File: src/rtl/serialiser.sv
// rtl/serialiser.sv - byte-to-bit transmit serialiser, LSB first, ISO 14443-3A odd parity per full byte.
// Optional CRC_A append when SERIALISER_CRC_EN is defined.
module serialiser (
    input  logic       clk,
    input  logic       rst,
    input  logic       in_valid,
    output logic       in_ready,
    input  logic [7:0] in_data,
    input  logic [2:0] in_bits,
    input  logic       in_last,
`ifdef SERIALISER_CRC_EN
    input  logic       append_crc,
`endif
    output logic       out_valid,
    input  logic       out_ready,
    output logic       out_data,
    output logic       out_last
);

    typedef enum logic [1:0] {S_IDLE, S_DATA, S_PARITY, S_WAIT} state_t;

    state_t     state_q, state_d;
    logic [7:0] byte_q, byte_d;
    logic [2:0] bits_q, bits_d;
    logic       last_q, last_d;
    logic [2:0] cnt_q, cnt_d;
    logic       par_q, par_d;

    logic       full;
    logic       final_bit;
    logic       consume;
    logic       cur_bit;
    logic       byte_done;
    logic       load;
    logic       crc_next;

`ifdef SERIALISER_CRC_EN
    logic        crc_en_q, crc_en_d;
    logic [15:0] crc_q, crc_d;
    logic [1:0]  stage_q, stage_d;

    // CRC bytes follow the last full data byte and the CRC low byte.
    assign crc_next = crc_en_q & last_q & full & (stage_q != 2'd2);
`else
    assign crc_next = 1'b0;
`endif

    // A partial count on a non-final byte is treated as a full byte.
    assign full      = (bits_q == 3'd0) | ~last_q;
    assign final_bit = full ? (cnt_q == 3'd7) : (cnt_q == (bits_q - 3'd1));
    assign consume   = out_valid & out_ready;
    assign cur_bit   = byte_q[cnt_q];

    always_comb begin
        state_d   = state_q;
        byte_d    = byte_q;
        bits_d    = bits_q;
        last_d    = last_q;
        cnt_d     = cnt_q;
        par_d     = par_q;
        out_valid = 1'b0;
        out_data  = 1'b0;
        out_last  = 1'b0;
        in_ready  = 1'b0;
        byte_done = 1'b0;
        load      = 1'b0;
`ifdef SERIALISER_CRC_EN
        crc_en_d  = crc_en_q;
        crc_d     = crc_q;
        stage_d   = stage_q;
`endif

        case (state_q)
            S_IDLE, S_WAIT: begin
                in_ready = 1'b1;
            end
            S_DATA: begin
                out_valid = 1'b1;
                out_data  = cur_bit;
                out_last  = ~full & final_bit;
                if (consume) begin
                    par_d = par_q ^ cur_bit;
                    cnt_d = cnt_q + 3'd1;
`ifdef SERIALISER_CRC_EN
                    if (crc_en_q && stage_q == 2'd0) begin
                        crc_d = (crc_q >> 1) ^ ((crc_q[0] ^ cur_bit) ? 16'h8408 : 16'h0000);
                    end
`endif
                    if (final_bit) begin
                        if (full) begin
                            state_d = S_PARITY;
                        end else begin
                            byte_done = 1'b1;
                        end
                    end
                end
            end
            S_PARITY: begin
                out_valid = 1'b1;
                out_data  = par_q;
                out_last  = last_q & ~crc_next;
                if (consume) begin
                    byte_done = 1'b1;
                end
            end
            default: begin
                state_d = S_IDLE;
            end
        endcase

        if (byte_done) begin
            if (last_q) begin
                state_d = S_IDLE;
`ifdef SERIALISER_CRC_EN
                if (crc_next) begin
                    state_d = S_DATA;
                    byte_d  = (stage_q == 2'd0) ? crc_q[7:0] : crc_q[15:8];
                    bits_d  = 3'd0;
                    cnt_d   = 3'd0;
                    par_d   = 1'b1;
                    stage_d = stage_q + 2'd1;
                end
`endif
            end else begin
                in_ready = 1'b1;
                state_d  = S_WAIT;
            end
        end

        in_ready = in_ready & ~rst;
        load     = in_valid & in_ready;

        if (load) begin
            state_d = S_DATA;
            byte_d  = in_data;
            bits_d  = in_bits;
            last_d  = in_last;
            cnt_d   = 3'd0;
            par_d   = 1'b1;
`ifdef SERIALISER_CRC_EN
            // The CRC flag and seed belong to the frame, so only its first byte sets them.
            if (state_q == S_IDLE) begin
                crc_en_d = append_crc;
                crc_d    = 16'h6363;
                stage_d  = 2'd0;
            end
`endif
        end
    end

    always_ff @(posedge clk) begin
        if (rst) begin
            state_q <= S_IDLE;
            byte_q  <= 8'd0;
            bits_q  <= 3'd0;
            last_q  <= 1'b0;
            cnt_q   <= 3'd0;
            par_q   <= 1'b1;
        end else begin
            state_q <= state_d;
            byte_q  <= byte_d;
            bits_q  <= bits_d;
            last_q  <= last_d;
            cnt_q   <= cnt_d;
            par_q   <= par_d;
        end
    end

`ifdef SERIALISER_CRC_EN
    always_ff @(posedge clk) begin
        if (rst) begin
            crc_en_q <= 1'b0;
            crc_q    <= 16'h6363;
            stage_q  <= 2'd0;
        end else begin
            crc_en_q <= crc_en_d;
            crc_q    <= crc_d;
            stage_q  <= stage_d;
        end
    end
`endif

endmodule

File: config.mk
export PLATFORM = asap7
export DESIGN_NAME = serialiser
export DESIGN_NICKNAME = d
export VERILOG_FILES = /design/src/rtl/serialiser.sv
export SDC_FILE = /design/constraint.sdc
export NUM_CORES = 1
export LEC_CHECK = 0
export BUFFER_PORTS_ARGS = -buffer_cell BUFx2_ASAP7_75t_R
export CORE_UTILIZATION = 50
export CORNER = BC
export CTS_BUF_LIST = BUFx4_ASAP7_75t_R BUFx8_ASAP7_75t_R BUFx16f_ASAP7_75t_R
export DETAILED_ROUTE_END_ITERATION = 10
export PLACE_DENSITY = 0.73
export SYNTH_ARGS = -nofsm -noshare
export SYNTH_HDL_FRONTEND = slang
export SYNTH_SLANG_ARGS = --single-unit
File: constraint.sdc
# times in ps, capacitances in fF
create_clock -name clk -period 350 [get_ports clk]
set_input_delay 17.5 -clock clk [delete_from_list [all_inputs] [get_ports clk]]
set_output_delay 17.5 -clock clk [all_outputs]
set_load 10 [all_outputs]
# [Word level (Yosys, flattened, before mapping)]
# Cells that the tools add are included.
[op_classes] n_bitwise=9 eq_ne=5 order_cmp=1 n_reduce_logical=16 muxes=21 n_addsub=2
[op_table] operator="$mux W2" n=6
[op_table] operator="$reduce_bool A3 Y1" n=4
[op_table] operator="$mux W1" n=11
[op_table] operator="$reduce_and A4 Y1" n=2
[op_table] operator="$reduce_bool A2 Y1" n=4
[op_table] operator="$pmux W1 S2" n=3
[op_table] operator="$reduce_or A2 Y1" n=3
[op_table] operator="$and A1 B1 Y1" n=4
[op_table] operator="$eq A2 B2 Y1 const B" n=2
[op_table] operator="$lt A3 B4 Y1 const B" n=1
[op_table] operator="$add A3 B1 Y3 const B" n=1
[op_table] operator="$bmux W1 S3" n=1
[op_table] operator="$eq A3 B3 Y1" n=1
[op_table] operator="$eq A3 B3 Y1 const B" n=1
[op_table] operator="$logic_not A3 Y1" n=1
[op_table] operator="$not A1 Y1" n=3
[op_table] operator="$sub A3 B1 Y3 const B" n=1
[op_table] operator="$eq A2 B1 Y1 const B" n=1
[op_table] operator="$logic_not A2 Y1" n=1
[op_table] operator="$reduce_and A2 Y1" n=1
[op_table] operator="$or A1 B1 Y1" n=1
[op_table] operator="$xor A1 B1 Y1" n=1
[totals] out_inout_bits=4 wordCells=61 reg_bits=18

# [Longest topological paths before layout]
# Gate-level depths: netlist of the first run.
[logic_depth] word_depth=11 depth_mapped=8

# [Worst setup path before layout of the first run]
# OpenSTA, ideal clock, no wires.
[synth_timing] path_type="flip-flop to output port" startpoint="reg bits_q[0]" endpoint="out out_last" stages_incl_launch_ff=6 setup_slack_ps=149.4 arrival_ps=183.1 path_buffers=0 required_time_ps=332.5 path_cell_list="DFFHQNx1 AND2x2 XNOR2x2 OR3x1 OA211x2 AO32x1"
[synth_via] elab_chain_len=5 word_cells_on_any_way=8
[synth_rtl] item="start: declaration" line="24" rtl="logic [2:0] bits_q, bits_d;"
[synth_rtl] item="start signal: assignment" line="162" rtl="bits_q <= bits_d;"
[synth_rtl] item="$sub A3 B1 Y3 / $logic_not A3 Y1 (equally long branches)" line="50, 49"
[synth_rtl] item="$eq A3 B3 Y1 / $or A1 B1 Y1 (equally long branches)" line="50, 49"
[synth_rtl] item="$mux W1 / $not A1 Y1 (equally long branches)" line="50, 80"
[synth_rtl] item="$and A1 B1 Y1 (*)" line="80" rtl="out_last = ~full & final_bit;"
[synth_rtl] item="$pmux W1 S2 (*)" line="73" rtl="case (state_q)"
[synth_rtl] item="end: declaration" line="17" rtl="output logic out_last"
# Every way passes the cells marked *; elsewhere a longest branch is shown, timed or not.

# [Worst setup path in the final report of the first run]
[layout_timing] startpoint="reg cnt_q[0]" endpoint="out out_last"
[layout_via] elab_chain_len=4 word_cells_on_any_way=5
[layout_rtl] item="start: declaration" line="26" rtl="logic [2:0] cnt_q, cnt_d;"
[layout_rtl] item="start signal: assignment" line="164" rtl="cnt_q <= cnt_d;"
[layout_rtl] item="$eq A3 B3 Y1" line="50" rtl="assign final_bit = full ? (cnt_q == 3'd7) : (cnt_q == (bits_q - 3'd1));"
[layout_rtl] item="$mux W1 (*)" line="50"
[layout_rtl] item="$and A1 B1 Y1 (*)" line="80"
[layout_rtl] item="$pmux W1 S2 (*)" line="73"
# Marked as above.

==> metrics.log, run 1 <==
[metrics] sequential fraction of the synthesis area: 34.0%
[metrics] arrival time of the worst setup path: 240 ps
[metrics] clock buffer count from CTS: 3
[metrics] pin count of the biggest net entering global routing: 27
[metrics] Die Span X: 7.55 um
[metrics] average detailed-routed wire length per instance: 1.34 um
[metrics] I/O pin count: 20
[metrics] antenna diode count: 0
[metrics] most frequent standard cell in the layout excluding fill and tap cells: BUFx2_ASAP7_75t_R
[metrics] total track usage: 5.80%
[metrics] worst min path class: input port to flip-flop
[metrics] predominant post-synthesis flop cell: DFFHQNx1_ASAP7_75t_R
[metrics] site row count: 20
[metrics] routed vias/inst: 5.88
[metrics] max-cap viol count: 0
[metrics] Pwr Density: 10,100 nW/um2
[metrics] setup repair after global routing missed its margin: no
[metrics] clock share of power: 30.9%
[metrics] Peak supply drop: 0.00474 V
[metrics] Final #Nets: 168
[metrics] global-route wire length before repair: 443 um
[metrics] top cell type by total area after synthesis: DFFHQNx1_ASAP7_75t_R
[metrics] post-synthesis cell count: 121
[metrics] category of the most critical setup path: flip-flop to output pin
[metrics] amount of wire on M3 after detailed routing: 122 um
[metrics] kind of start point of the critical path: flip-flop
[metrics] number of fill cells in the layout: 174
[metrics] Final setup viols: 0
[metrics] area added between synthesis and finish: 20.7%
[metrics] share of cells above drive strength 1: 49.7%
[metrics] switching part of the total: 26.5%
[metrics] setup TNS: 0 ps
[metrics] Cell Count Post-Placement: 173
[metrics] Async SR Flop Fraction: 0%
[metrics] cell types occupying the most area after synthesis: DFFHQNx1_ASAP7_75t_R (34%), OA211x2_ASAP7_75t_R (16%), NAND2x1_ASAP7_75t_R (10%)
[metrics] share of total power in combinational logic: 21.5%
[metrics] final setup skew: 1.37 ps
[metrics] main combinational cell family by area after synthesis: simple AND/OR/NAND/NOR gates
[metrics] RD Place Congestion: 0.474
[metrics] final critical-path required period: 258 ps
[metrics] final number of hold-violating endpoints: 0
[metrics] wire length the detailed router placed on M2: 105 um
[metrics] vias in the first global route: 1,088
[metrics] post-synth net total: 137
[metrics] CTS tree: built
[metrics] clock tree root buffer cell: BUFx4_ASAP7_75t_R
[metrics] commonest cells after routing, fill and taps aside: BUFx2_ASAP7_75t_R (33), OA211x2_ASAP7_75t_R (21), NAND2x1_ASAP7_75t_R (18), DFFHQNx1_ASAP7_75t_R (18), INVx1_ASAP7_75t_R (15)
[metrics] Max-Slew Margin vs Limit: 74.6%
[metrics] area share of xor/xnor cells in the synthesized design: 3.12%
[metrics] Skew-Pair Late Insertion Delay: 38 ps
[metrics] routed via count: 1,124
[metrics] length of routed M4 wiring: 15 um
[metrics] area inside the core boundary: 29.7 um2
[metrics] aggregate global routing overflow: 0
[metrics] fraction of the mapped netlist area in compound gates: 26.0%
[metrics] average instance area after synthesis: 0.127 um2
[metrics] post-CTS repair timing setup buffer count: 0
[metrics] count of placed standard cells in the final layout, fillers left out: 191
[metrics] cell-internal power: 0.138 mW
[metrics] H-tree depth reported by CTS: 1
[metrics] share of the synthesized area in the top cell type: 34.0%
[metrics] Synth Warn #: 1
[metrics] period utilisation layout: 73.6%
[metrics] element type at the critical path end: output pin
[metrics] Vert. Die Dim: 7.55 um
[metrics] number of different library cells in the post-synthesis netlist: 25
[metrics] Antenna Nets Post-Route: 0
[metrics] initial core utilization: 51.9%
[metrics] share of synthesized cell area in and, or, nand and nor gates: 26.5%
[metrics] adder and majority gate portion of the synthesized area: 0%
[metrics] final HPWL from detailed placement: 182 um
[metrics] sequential power share: 47.5%
[metrics] worst-path maximum fanout: 14
[metrics] required time of the critical path: 333 ps
[metrics] die area: 57.1 um2
[metrics] switching power of the nets: 0.0497 mW
[metrics] maximum root-to-sink buffer count: 2
[metrics] # DRC: 0
[metrics] PortBufs: 19
[metrics] register clock-pin slew on the reported worst setup and hold paths: 15 ps
[metrics] flop and latch count out of synthesis: 18
[metrics] Initial DRT Pass Iterations: 3
[metrics] run status: finished clean
[metrics] transition time of the tightest slew-check pin: 81.4 ps
[metrics] total standard cell area after synthesis: 15.4 um2
[metrics] Iter 0 DRT Violations: 28
[metrics] number of clock sinks seen by CTS: 18
[metrics] leakage power: 11.4 nW
[metrics] total wire length: 255 um
[metrics] maximum clock frequency: 3880 MHz
[metrics] final-report max-slew violation count: 0
==> final cells by class <==
class	count	area (um2)	area share (%)
sequential	18	5.25	28.2
timing repair buffer	34	2.49	13.4
inverter	15	0.656	3.52
tap	40	1.17	6.26
clock buffer	4	0.481	2.58
multi-input combinational	80	8.57	46.0
==> flip-flops by register name, summed over array words and instances, names as in the netlist <==
register,cells
bits_q,3
byte_q,8
cnt_q,3
last_q,1
par_q,1
state_q,2
==> cells in the mapped netlist (3+ instances only) <==
cell	count
AND2x2_ASAP7_75t_R	6
AND3x1_ASAP7_75t_R	4
AO21x1_ASAP7_75t_R	3
BUFx2_ASAP7_75t_R	3
DFFHQNx1_ASAP7_75t_R	18
INVx1_ASAP7_75t_R	15
NAND2x1_ASAP7_75t_R	18
NOR3x1_ASAP7_75t_R	3
OA211x2_ASAP7_75t_R	21
OR3x1_ASAP7_75t_R	4
XNOR2x2_ASAP7_75t_R	3
==> routing by layer <==
| layer | vias up | part of all wire (%) | track usage, % |
|---|---|---|---|
| M2 | 594 | 41 | 12.5 |
| M4 | 13 | 5.9 | 1.73 |
| M6 | 0 | 0 | 0 |
| M5 | 0 | 4.7 | 2.86 |
| M3 | 41 | 48 | 11.3 |
| M1 | 476 | - | - |
| M7 | - | 0 | 0 |
==> power by group through the flow <==
stage	clock (mW)	combinational (mW)	sequential (mW)
3_5_place_dp	0	0.0369	0.0916
6_report	0.0580	0.0403	0.0891
5_1_grt	0.0610	0.0421	0.0894
4_1_cts	0.0589	0.0404	0.0891
2_1_floorplan	0	0.0345	0.0897
3_3_place_gp	0	0.0366	0.0916
==> worst max-delay path, cell delays in order, from the launching register on <==
cell,delay (ps)
DFFHQNx1_ASAP7_75t_R,72
NOR2x1_ASAP7_75t_R,21
OA21x2_ASAP7_75t_R,17
AO21x1_ASAP7_75t_R,17
OA211x2_ASAP7_75t_R,24
AO32x1_ASAP7_75t_R,24
BUFx2_ASAP7_75t_R,26
==> repair_timing <==
action | 4_1_cts | 5_1_grt
endpoints found under the setup margin | 0 | 0
hold buffers | 14 | 0
endpoints found under the hold margin | 13 | 0
resized for setup | 0 | 0
==> worst paths after layout <==
path         startpoint    endpoint  slack (ps)  cells past startpoint
min reg2reg       par_q       par_q          49                      2
min            in_valid  state_q[0]           9                      4
max reg2reg      last_q    cnt_q[1]         140                      6
max            cnt_q[0]    out_last          92                      6
==> logic make-up after synthesis <==
family                 count (synthesis)
XOR/XNOR                               3
AO/OA/AOI/OAI                         34
AND/OR/NAND/NOR                       43
flip-flops                            18
buffers and inverters                 23
==> stage by stage <==
| step | power (mW) | hold slack [ps] | instance area [um2] | util, % | setup WS [ps] |
|---|---|---|---|---|---|
| floorplan | 0.124 | 12.8 | 15.4 | - | 149 |
| global placement | 0.128 | 28.9 | 17.1 | 57.5 | 138 |
| detailed placement | 0.129 | 28.4 | 17.1 | 57.5 | 135 |
| CTS | 0.188 | 9.25 | 18.6 | 62.6 | 92.1 |
| global route | 0.193 | 9.24 | 18.6 | 62.6 | 85.0 |
| finish | 0.187 | 9.44 | 18.6 | 62.6 | 92.2 |
(Power assumes the default switching activity.)
==> inputs of run 2 (changes only) <==
- PLACE_DENSITY: 0.73 -> 0.76
- clock period: 350 -> 223 ps (I/O delays scaled with it)
==> run 2 against run 1 <==
  * The flow now finishes with violations (negative setup slack)
  * Utilization increased by 3.4 points
  * Wire length grew 0.39%
  * Total power grew 51%
  * Global-route usage is 0.25 points higher
  * Sequential share of layout area shrank 1.2 points
  * Critical path type unchanged
  * Critical endpoint unchanged
  * Largest power group unchanged
  * Highest routed layer unchanged
==> metrics.log, run 2 (synthesized netlist as in run 1, its figures left out) <==
[metrics] run status: finished, violations left
[metrics] violated checks: negative setup slack
[metrics] commonest cells after routing, fill and taps aside: BUFx2_ASAP7_75t_R (31), OA211x2_ASAP7_75t_R (21), NAND2x1_ASAP7_75t_R (18)
[metrics] chain of cells forming the critical path: AND2x4 -> XNOR2x2 -> OR3x1 -> OA211x2 -> AO32x1 -> BUFx6f
[metrics] kind of start point of the critical path: flip-flop
[metrics] initial core utilization: 51.9% (unchanged)
[metrics] setup repair after global routing missed its margin: yes
[metrics] H-tree depth reported by CTS: 1 (unchanged)
[metrics] PortBufs: 19 (unchanged)
[metrics] global-route wire length before repair: 465 um (+5.0%)
[metrics] wire length the detailed router placed on M2: 108 um (+2.9%)
[metrics] most frequent standard cell in the layout excluding fill and tap cells: BUFx2_ASAP7_75t_R
[metrics] area inside the core boundary: 29.7 um2 (unchanged)
[metrics] number of fill cells in the layout: 155 (-11%)
[metrics] routed via count: 1,137 (+1.2%)
[metrics] final worst setup slack: -0.741 ps (-93.0 ps)
[metrics] site row count: 20 (unchanged)
[metrics] design area: 19.6 um2 (+5.5%)
[metrics] element type at the critical path end: output pin
[metrics] max-cap viol count: 0 (unchanged)
[metrics] vias in the first global route: 1,112 (+2.2%)
[metrics] stage delay of the slowest cell on the critical path: 42 ps (-30 ps)
[metrics] total wire length: 256 um (+0.39%)
[metrics] share of cells above drive strength 1: 54.4% (+4.8 points)
[metrics] busiest layer in global routing: M2
[metrics] clock tree root buffer cell: BUFx4_ASAP7_75t_R
[metrics] amount of wire on M3 after detailed routing: 123 um (+0.82%)
[metrics] pin count of the biggest net entering global routing: 22 (-19%)
[metrics] period utilisation layout: 100%
[metrics] I/O pin count: 20 (unchanged)
[metrics] total track usage: 6.05% (+0.25 points)
[metrics] final HPWL from detailed placement: 193 um (+6.3%)
[metrics] largest registers: byte_q x8, bits_q x3, cnt_q x3
[metrics] RD Place Congestion: 0.482 (+1.7%)
[metrics] # DRC: 0 (unchanged)
[metrics] aggregate global routing overflow: 0 (unchanged)
[metrics] setup TNS: -0.741 ps (-0.741 ps)
[metrics] die area: 57.1 um2 (unchanged)
[metrics] cell area after placement: 17.4 um2 (+1.4%)
[metrics] final number of hold-violating endpoints: 0 (unchanged)
[metrics] Vert. Die Dim: 7.55 um (unchanged)
[metrics] Peak supply drop: 0.00679 V (+43%)
[metrics] Skew-Pair Late Insertion Delay: 38 ps (about the same)
[metrics] Pwr Density: 14,400 nW/um2 (+43%)
[metrics] final setup skew: 1.42 ps (+0.0425 ps)
[metrics] required time of the critical path: 212 ps (-121 ps)
[metrics] average detailed-routed wire length per instance: 1.29 um (-3.2%)
[metrics] worst min path class: input port to flip-flop
[metrics] register clock-pin slew on the reported worst setup and hold paths: 14 ps (about the same)
[metrics] flip-flop count of the largest register after layout: 8 (unchanged)
[metrics] global-route M4 utilization: 2.08% (+0.36 points)
[metrics] leakage power: 13.1 nW (+15%)
[metrics] category of the most critical setup path: flip-flop to output pin
[metrics] length of routed M4 wiring: 14 um (-6.7%)
[metrics] antenna diode count: 0 (unchanged)
[metrics] Antenna Nets Post-Route: 0 (unchanged)
[metrics] maximum root-to-sink buffer count: 2 (unchanged)
[metrics] clock buffer count from CTS: 3 (unchanged)
[metrics] M2 Track Usage GR: 13.0% (+0.47 points)
[metrics] register ranked first by flip-flop count: byte_q
[metrics] maximum clock frequency: 4470 MHz
[metrics] arrival time of the worst setup path: 213 ps (-28 ps)
[metrics] Max-Slew Margin vs Limit: 82.4% (+7.8 points)
[metrics] Initial DRT Pass Iterations: 3 (unchanged)
[metrics] area added between synthesis and finish: 27.3%
[metrics] Final #Nets: 176 (+4.8%)
[metrics] transition time of the tightest slew-check pin: 56.4 ps (-25.0 ps)
[metrics] CTS tree: built
[metrics] final-report max-slew violation count: 0 (unchanged)
[metrics] routed vias/inst: 5.74 (-2.4%)
[metrics] worst-path maximum fanout: 2 (-12)
[metrics] Die Span X: 7.55 um (unchanged)
[metrics] Final setup viols: 1 (+1)
[metrics] Worst path slowest cell: DFFHQNx1_ASAP7_75t_R
[metrics] number of clock sinks seen by CTS: 18 (unchanged)
[metrics] final critical-path required period: 224 ps
[metrics] Iter 0 DRT Violations: 28 (unchanged)
[metrics] M3 layer usage reported by global route: 12.1% (+0.81 points)
-- run 2: cell types whose count changed in the layout (fill, tap and decap cells not counted) --
cell	change
BUFx6f_ASAP7_75t_R	+6
BUFx3_ASAP7_75t_R	+4
DFFHQNx1_ASAP7_75t_R	-4
DFFHQNx2_ASAP7_75t_R	+4
BUFx2_ASAP7_75t_R	-2
AND2x2_ASAP7_75t_R	-1
AND2x4_ASAP7_75t_R	+1
BUFx8_ASAP7_75t_R	-1
-- run 2: path summary, 6_finish.rpt --
check / from / endpoint / slack, ps / depth (start not counted)
worst min register to register: par_q / par_q / 49 / 2
worst max-delay path: bits_q[1] / out_last / -0.7 / 6
worst max register to register: state_q[1] / byte_q[6] / 33 / 6
worst min-delay path: in_valid / state_q[0] / 4 / 4
-- run 2: layout make-up --
cell class                 instances  area, um2  area share [%]
sequential                        18       5.31            27.0
clock buffer                       3      0.306            1.56
inverter                          15      0.656            3.34
tap                               40       1.17            5.94
timing repair buffer              42       3.57            18.2
multi-input combinational         80       8.63            43.9
-- run 2: per-layer routing --
metal | part of all wire [%] | vias to the layer above
M5 | 3.5 | 0
M6 | 0 | 0
M2 | 42 | 590
M4 | 5.5 | 11
M1 | - | 491
M7 | 0 | -
M3 | 48 | 45
-- run 2: timing repair --
item                                    CTS  global route
resized for setup                         6             7
endpoints found under the setup margin    2             2
endpoints found under the hold margin    13             0
hold buffers                             14             0
setup buffers                             3             3
pin swaps                                 0             5
-- run 2: critical path, delay by kind of cell, from the launching register on --
kind,cells,cell delay [ps]
XOR/XNOR,1,26
flip-flops,1,42
AO/OA/AOI/OAI,2,52
buffers and inverters,1,17
AND/OR/NAND/NOR,2,37
-- run 2: per-stage QoR --
step | util [%] | setup WS (ps) | power, mW | cells | hold WS, ps
2_1_floorplan | - | 28.7 | 0.195 | 121 | 6.41
3_3_place_gp | 58.3 | 24.6 | 0.203 | 175 | 22.4
3_5_place_dp | 58.3 | 23.5 | 0.203 | 175 | 22.7
4_1_cts | 64.3 | -3.59 | 0.278 | 195 | 3.86
5_1_grt | 66.0 | -5.44 | 0.291 | 198 | 3.20
6_report | 66.0 | -0.741 | 0.283 | 198 | 3.70
-- run 2: power breakdown --
| group | switching [mW] | total, mW | internal, mW | leakage (nW) |
|---|---|---|---|---|
| clock | 0.0364 | 0.0689 | 0.0324 | 0.228 |
| sequential | 0.00686 | 0.138 | 0.131 | 3.05 |
| combinational | 0.0347 | 0.0763 | 0.0415 | 9.80 |
==> inputs of run 3 (changes only) <==
- PLACE_DENSITY: 0.76 -> 0.79
==> run 3 against run 2 <==
  * The run still ends with negative setup slack unresolved
  * Global-route usage is essentially flat
  * Die area is the same
  * Non-clock buffer count grew 3
  * First-iteration DRC count shrank 43%
  * Count of clock-buffer cells in the layout grew 1
  * Final cell count grew 2.0%
  * Via count grew 2.4%
  * Critical path type unchanged
  * Highest routed layer unchanged
==> metrics.log, run 3 (synthesized netlist as in run 1, its figures left out) <==
[metrics] leakage power: 13.1 nW (+0.11%)
[metrics] worst-path maximum fanout: 2 (unchanged)
[metrics] average detailed-routed wire length per instance: 1.34 um (+3.4%)
[metrics] Antenna Nets Post-Route: 0 (unchanged)
[metrics] flip-flop count of the largest register after layout: 8 (unchanged)
[metrics] area added between synthesis and finish: 28.2%
[metrics] Peak supply drop: 0.00783 V (+15%)
[metrics] max-cap viol count: 0 (unchanged)
[metrics] H-tree depth reported by CTS: 1 (unchanged)
[metrics] Vert. Die Dim: 7.55 um (unchanged)
[metrics] CTS tree: built
[metrics] clock buffer count from CTS: 3 (unchanged)
[metrics] pin count of the biggest net entering global routing: 26 (+18%)
[metrics] # DRC: 0 (unchanged)
[metrics] arrival time of the worst setup path: 214 ps (about the same)
[metrics] antenna diode count: 0 (unchanged)
[metrics] vias in the first global route: 1,137 (+2.2%)
[metrics] Skew-Pair Late Insertion Delay: 38 ps (about the same)
[metrics] commonest cells after routing, fill and taps aside: BUFx2_ASAP7_75t_R (31), OA211x2_ASAP7_75t_R (21), NAND2x1_ASAP7_75t_R (18)
[metrics] Pwr Density: 15,300 nW/um2 (+6.1%)
[metrics] kind of start point of the critical path: flip-flop
[metrics] routed vias/inst: 5.76 (+0.35%)
[metrics] final setup skew: 1.71 ps (+0.296 ps)
[metrics] number of fill cells in the layout: 153 (-1.3%)
[metrics] category of the most critical setup path: flip-flop to output pin
[metrics] Worst path slowest cell: DFFHQNx1_ASAP7_75t_R
[metrics] required time of the critical path: 212 ps (about the same)
[metrics] aggregate global routing overflow: 0 (unchanged)
[metrics] Max-Slew Margin vs Limit: 81.0% (-1.3 points)
[metrics] share of cells above drive strength 1: 54.9% (+0.51 points)
[metrics] most frequent standard cell in the layout excluding fill and tap cells: BUFx2_ASAP7_75t_R
[metrics] final-report max-slew violation count: 0 (unchanged)
[metrics] largest registers: byte_q x8, bits_q x3, cnt_q x3
[metrics] PortBufs: 19 (unchanged)
[metrics] global-route wire length before repair: 463 um (-0.43%)
[metrics] final worst setup slack: -1.74 ps (-0.997 ps)
[metrics] register ranked first by flip-flop count: byte_q
[metrics] total wire length: 270 um (+5.5%)
[metrics] setup repair after global routing missed its margin: yes
[metrics] Final #Nets: 179 (+1.7%)
[metrics] area inside the core boundary: 29.7 um2 (unchanged)
[metrics] register clock-pin slew on the reported worst setup and hold paths: 15 ps (about the same)
[metrics] Final setup viols: 1 (unchanged)
[metrics] chain of cells forming the critical path: AND2x2 -> XNOR2x2 -> OR3x1 -> OA211x2 -> AO32x1 -> BUFx6f
[metrics] I/O pin count: 20 (unchanged)
[metrics] maximum clock frequency: 4450 MHz (-0.44%)
[metrics] final number of hold-violating endpoints: 0 (unchanged)
[metrics] RD Place Congestion: 0.471 (-2.3%)
[metrics] stage delay of the slowest cell on the critical path: 40 ps (-2 ps)
[metrics] cell area after placement: 17.2 um2 (-0.84%)
[metrics] Iter 0 DRT Violations: 16 (-43%)
[metrics] Initial DRT Pass Iterations: 4 (+1)
[metrics] Die Span X: 7.55 um (unchanged)
[metrics] element type at the critical path end: output pin
[metrics] design area: 19.8 um2 (+0.67%)
[metrics] maximum root-to-sink buffer count: 2 (unchanged)
[metrics] setup TNS: -1.74 ps (-0.997 ps)
[metrics] violated checks: negative setup slack
[metrics] post-placement setup slack: 23.0 ps (-0.529 ps)
[metrics] Util after Layout: 66.5% (+0.44 points)
[metrics] final critical-path required period: 225 ps (+0.997 ps)
[metrics] transition time of the tightest slew-check pin: 60.6 ps (+4.25 ps)
[metrics] number of clock sinks seen by CTS: 18 (unchanged)
[metrics] final HPWL from detailed placement: 188 um (-2.8%)
[metrics] largest delay contributor family on the critical path: compound AO/OA/AOI/OAI gates
[metrics] total track usage: 6.03% (-0.027 points)
[metrics] routed via count: 1,164 (+2.4%)
[metrics] clock tree root buffer cell: BUFx4_ASAP7_75t_R
[metrics] worst min path class: input port to flip-flop
[metrics] period utilisation layout: 101% (+0.45 points)
[metrics] run status: finished, violations left
[metrics] site row count: 20 (unchanged)
[metrics] Buffers & Inverters on Critical Path: 1 (unchanged)
[metrics] die area: 57.1 um2 (unchanged)
[metrics] initial core utilization: 51.9% (unchanged)
## run 3: cell types whose count changed in the layout (fill, tap and decap cells not counted)
cell,delta
AND2x2_ASAP7_75t_R,+1
AND2x4_ASAP7_75t_R,-1
BUFx3_ASAP7_75t_R,+7
BUFx6f_ASAP7_75t_R,-4
BUFx8_ASAP7_75t_R,+1
DFFHQNx1_ASAP7_75t_R,+1
DFFHQNx2_ASAP7_75t_R,-1
## run 3: report_power, final
part	internal (mW)	switching [mW]	total [mW]
clock network	0.0524	0.0388	0.0912
logic	0.0393	0.0351	0.0744
registers	0.131	0.00605	0.137
## run 3: metrics by stage
step	total power [mW]	instances	hold slack [ps]
after floorplan	0.195	121	6.41
after global placement	0.201	174	22.2
after detailed placement	0.202	174	22.1
after CTS	0.301	201	2.99
after global routing	0.310	202	2.62
final	0.302	202	3.02
## run 3: cell type report
class                           count  area, um2  share of cell area, %
Clock buffer                        4      0.481                   2.43
Sequential cell                    18       5.29                   26.8
Multi-Input combinational cell     80       8.57                   43.4
Timing Repair Buffer               45       3.60                   18.2
Tap cell                           40       1.17                   5.90
Inverter                           15      0.656                   3.32
## run 3: path summary, 6_finish.rpt
check / start / end / slack [ps] / cells after the start
worst max-delay path: bits_q[1] / out_last / -2 / 6
worst min-delay path: in_valid / state_q[0] / 3 / 4
worst max register to register: state_q[1] / byte_q[4] / 34 / 6
worst min register to register: par_q / par_q / 49 / 2
## run 3: layer usage
metal / wire (um) / up-vias / GRT usage (%)
M6: 0 / 0 / 0
M1: - / 498 / -
M4: 15 / 11 / 2.16
M3: 138 / 40 / 12.7
M5: 10 / 0 / 2.13
M2: 106 / 615 / 12.3
M7: 0 / - / 0
## run 3: repair_timing
item	in CTS	in global routing
endpoints found under the setup margin	2	2
pin swaps	2	0
gates resized for setup	6	2
endpoints found under the hold margin	13	0
setup buffers	9	1
hold buffers	14	0
## run 3: worst min-delay path: cells and delay by family
kind | cells | cell delay, ps
AND/OR/NAND/NOR | 1 | 6
buffers and inverters | 1 | 11
AO/OA/AOI/OAI | 2 | 24
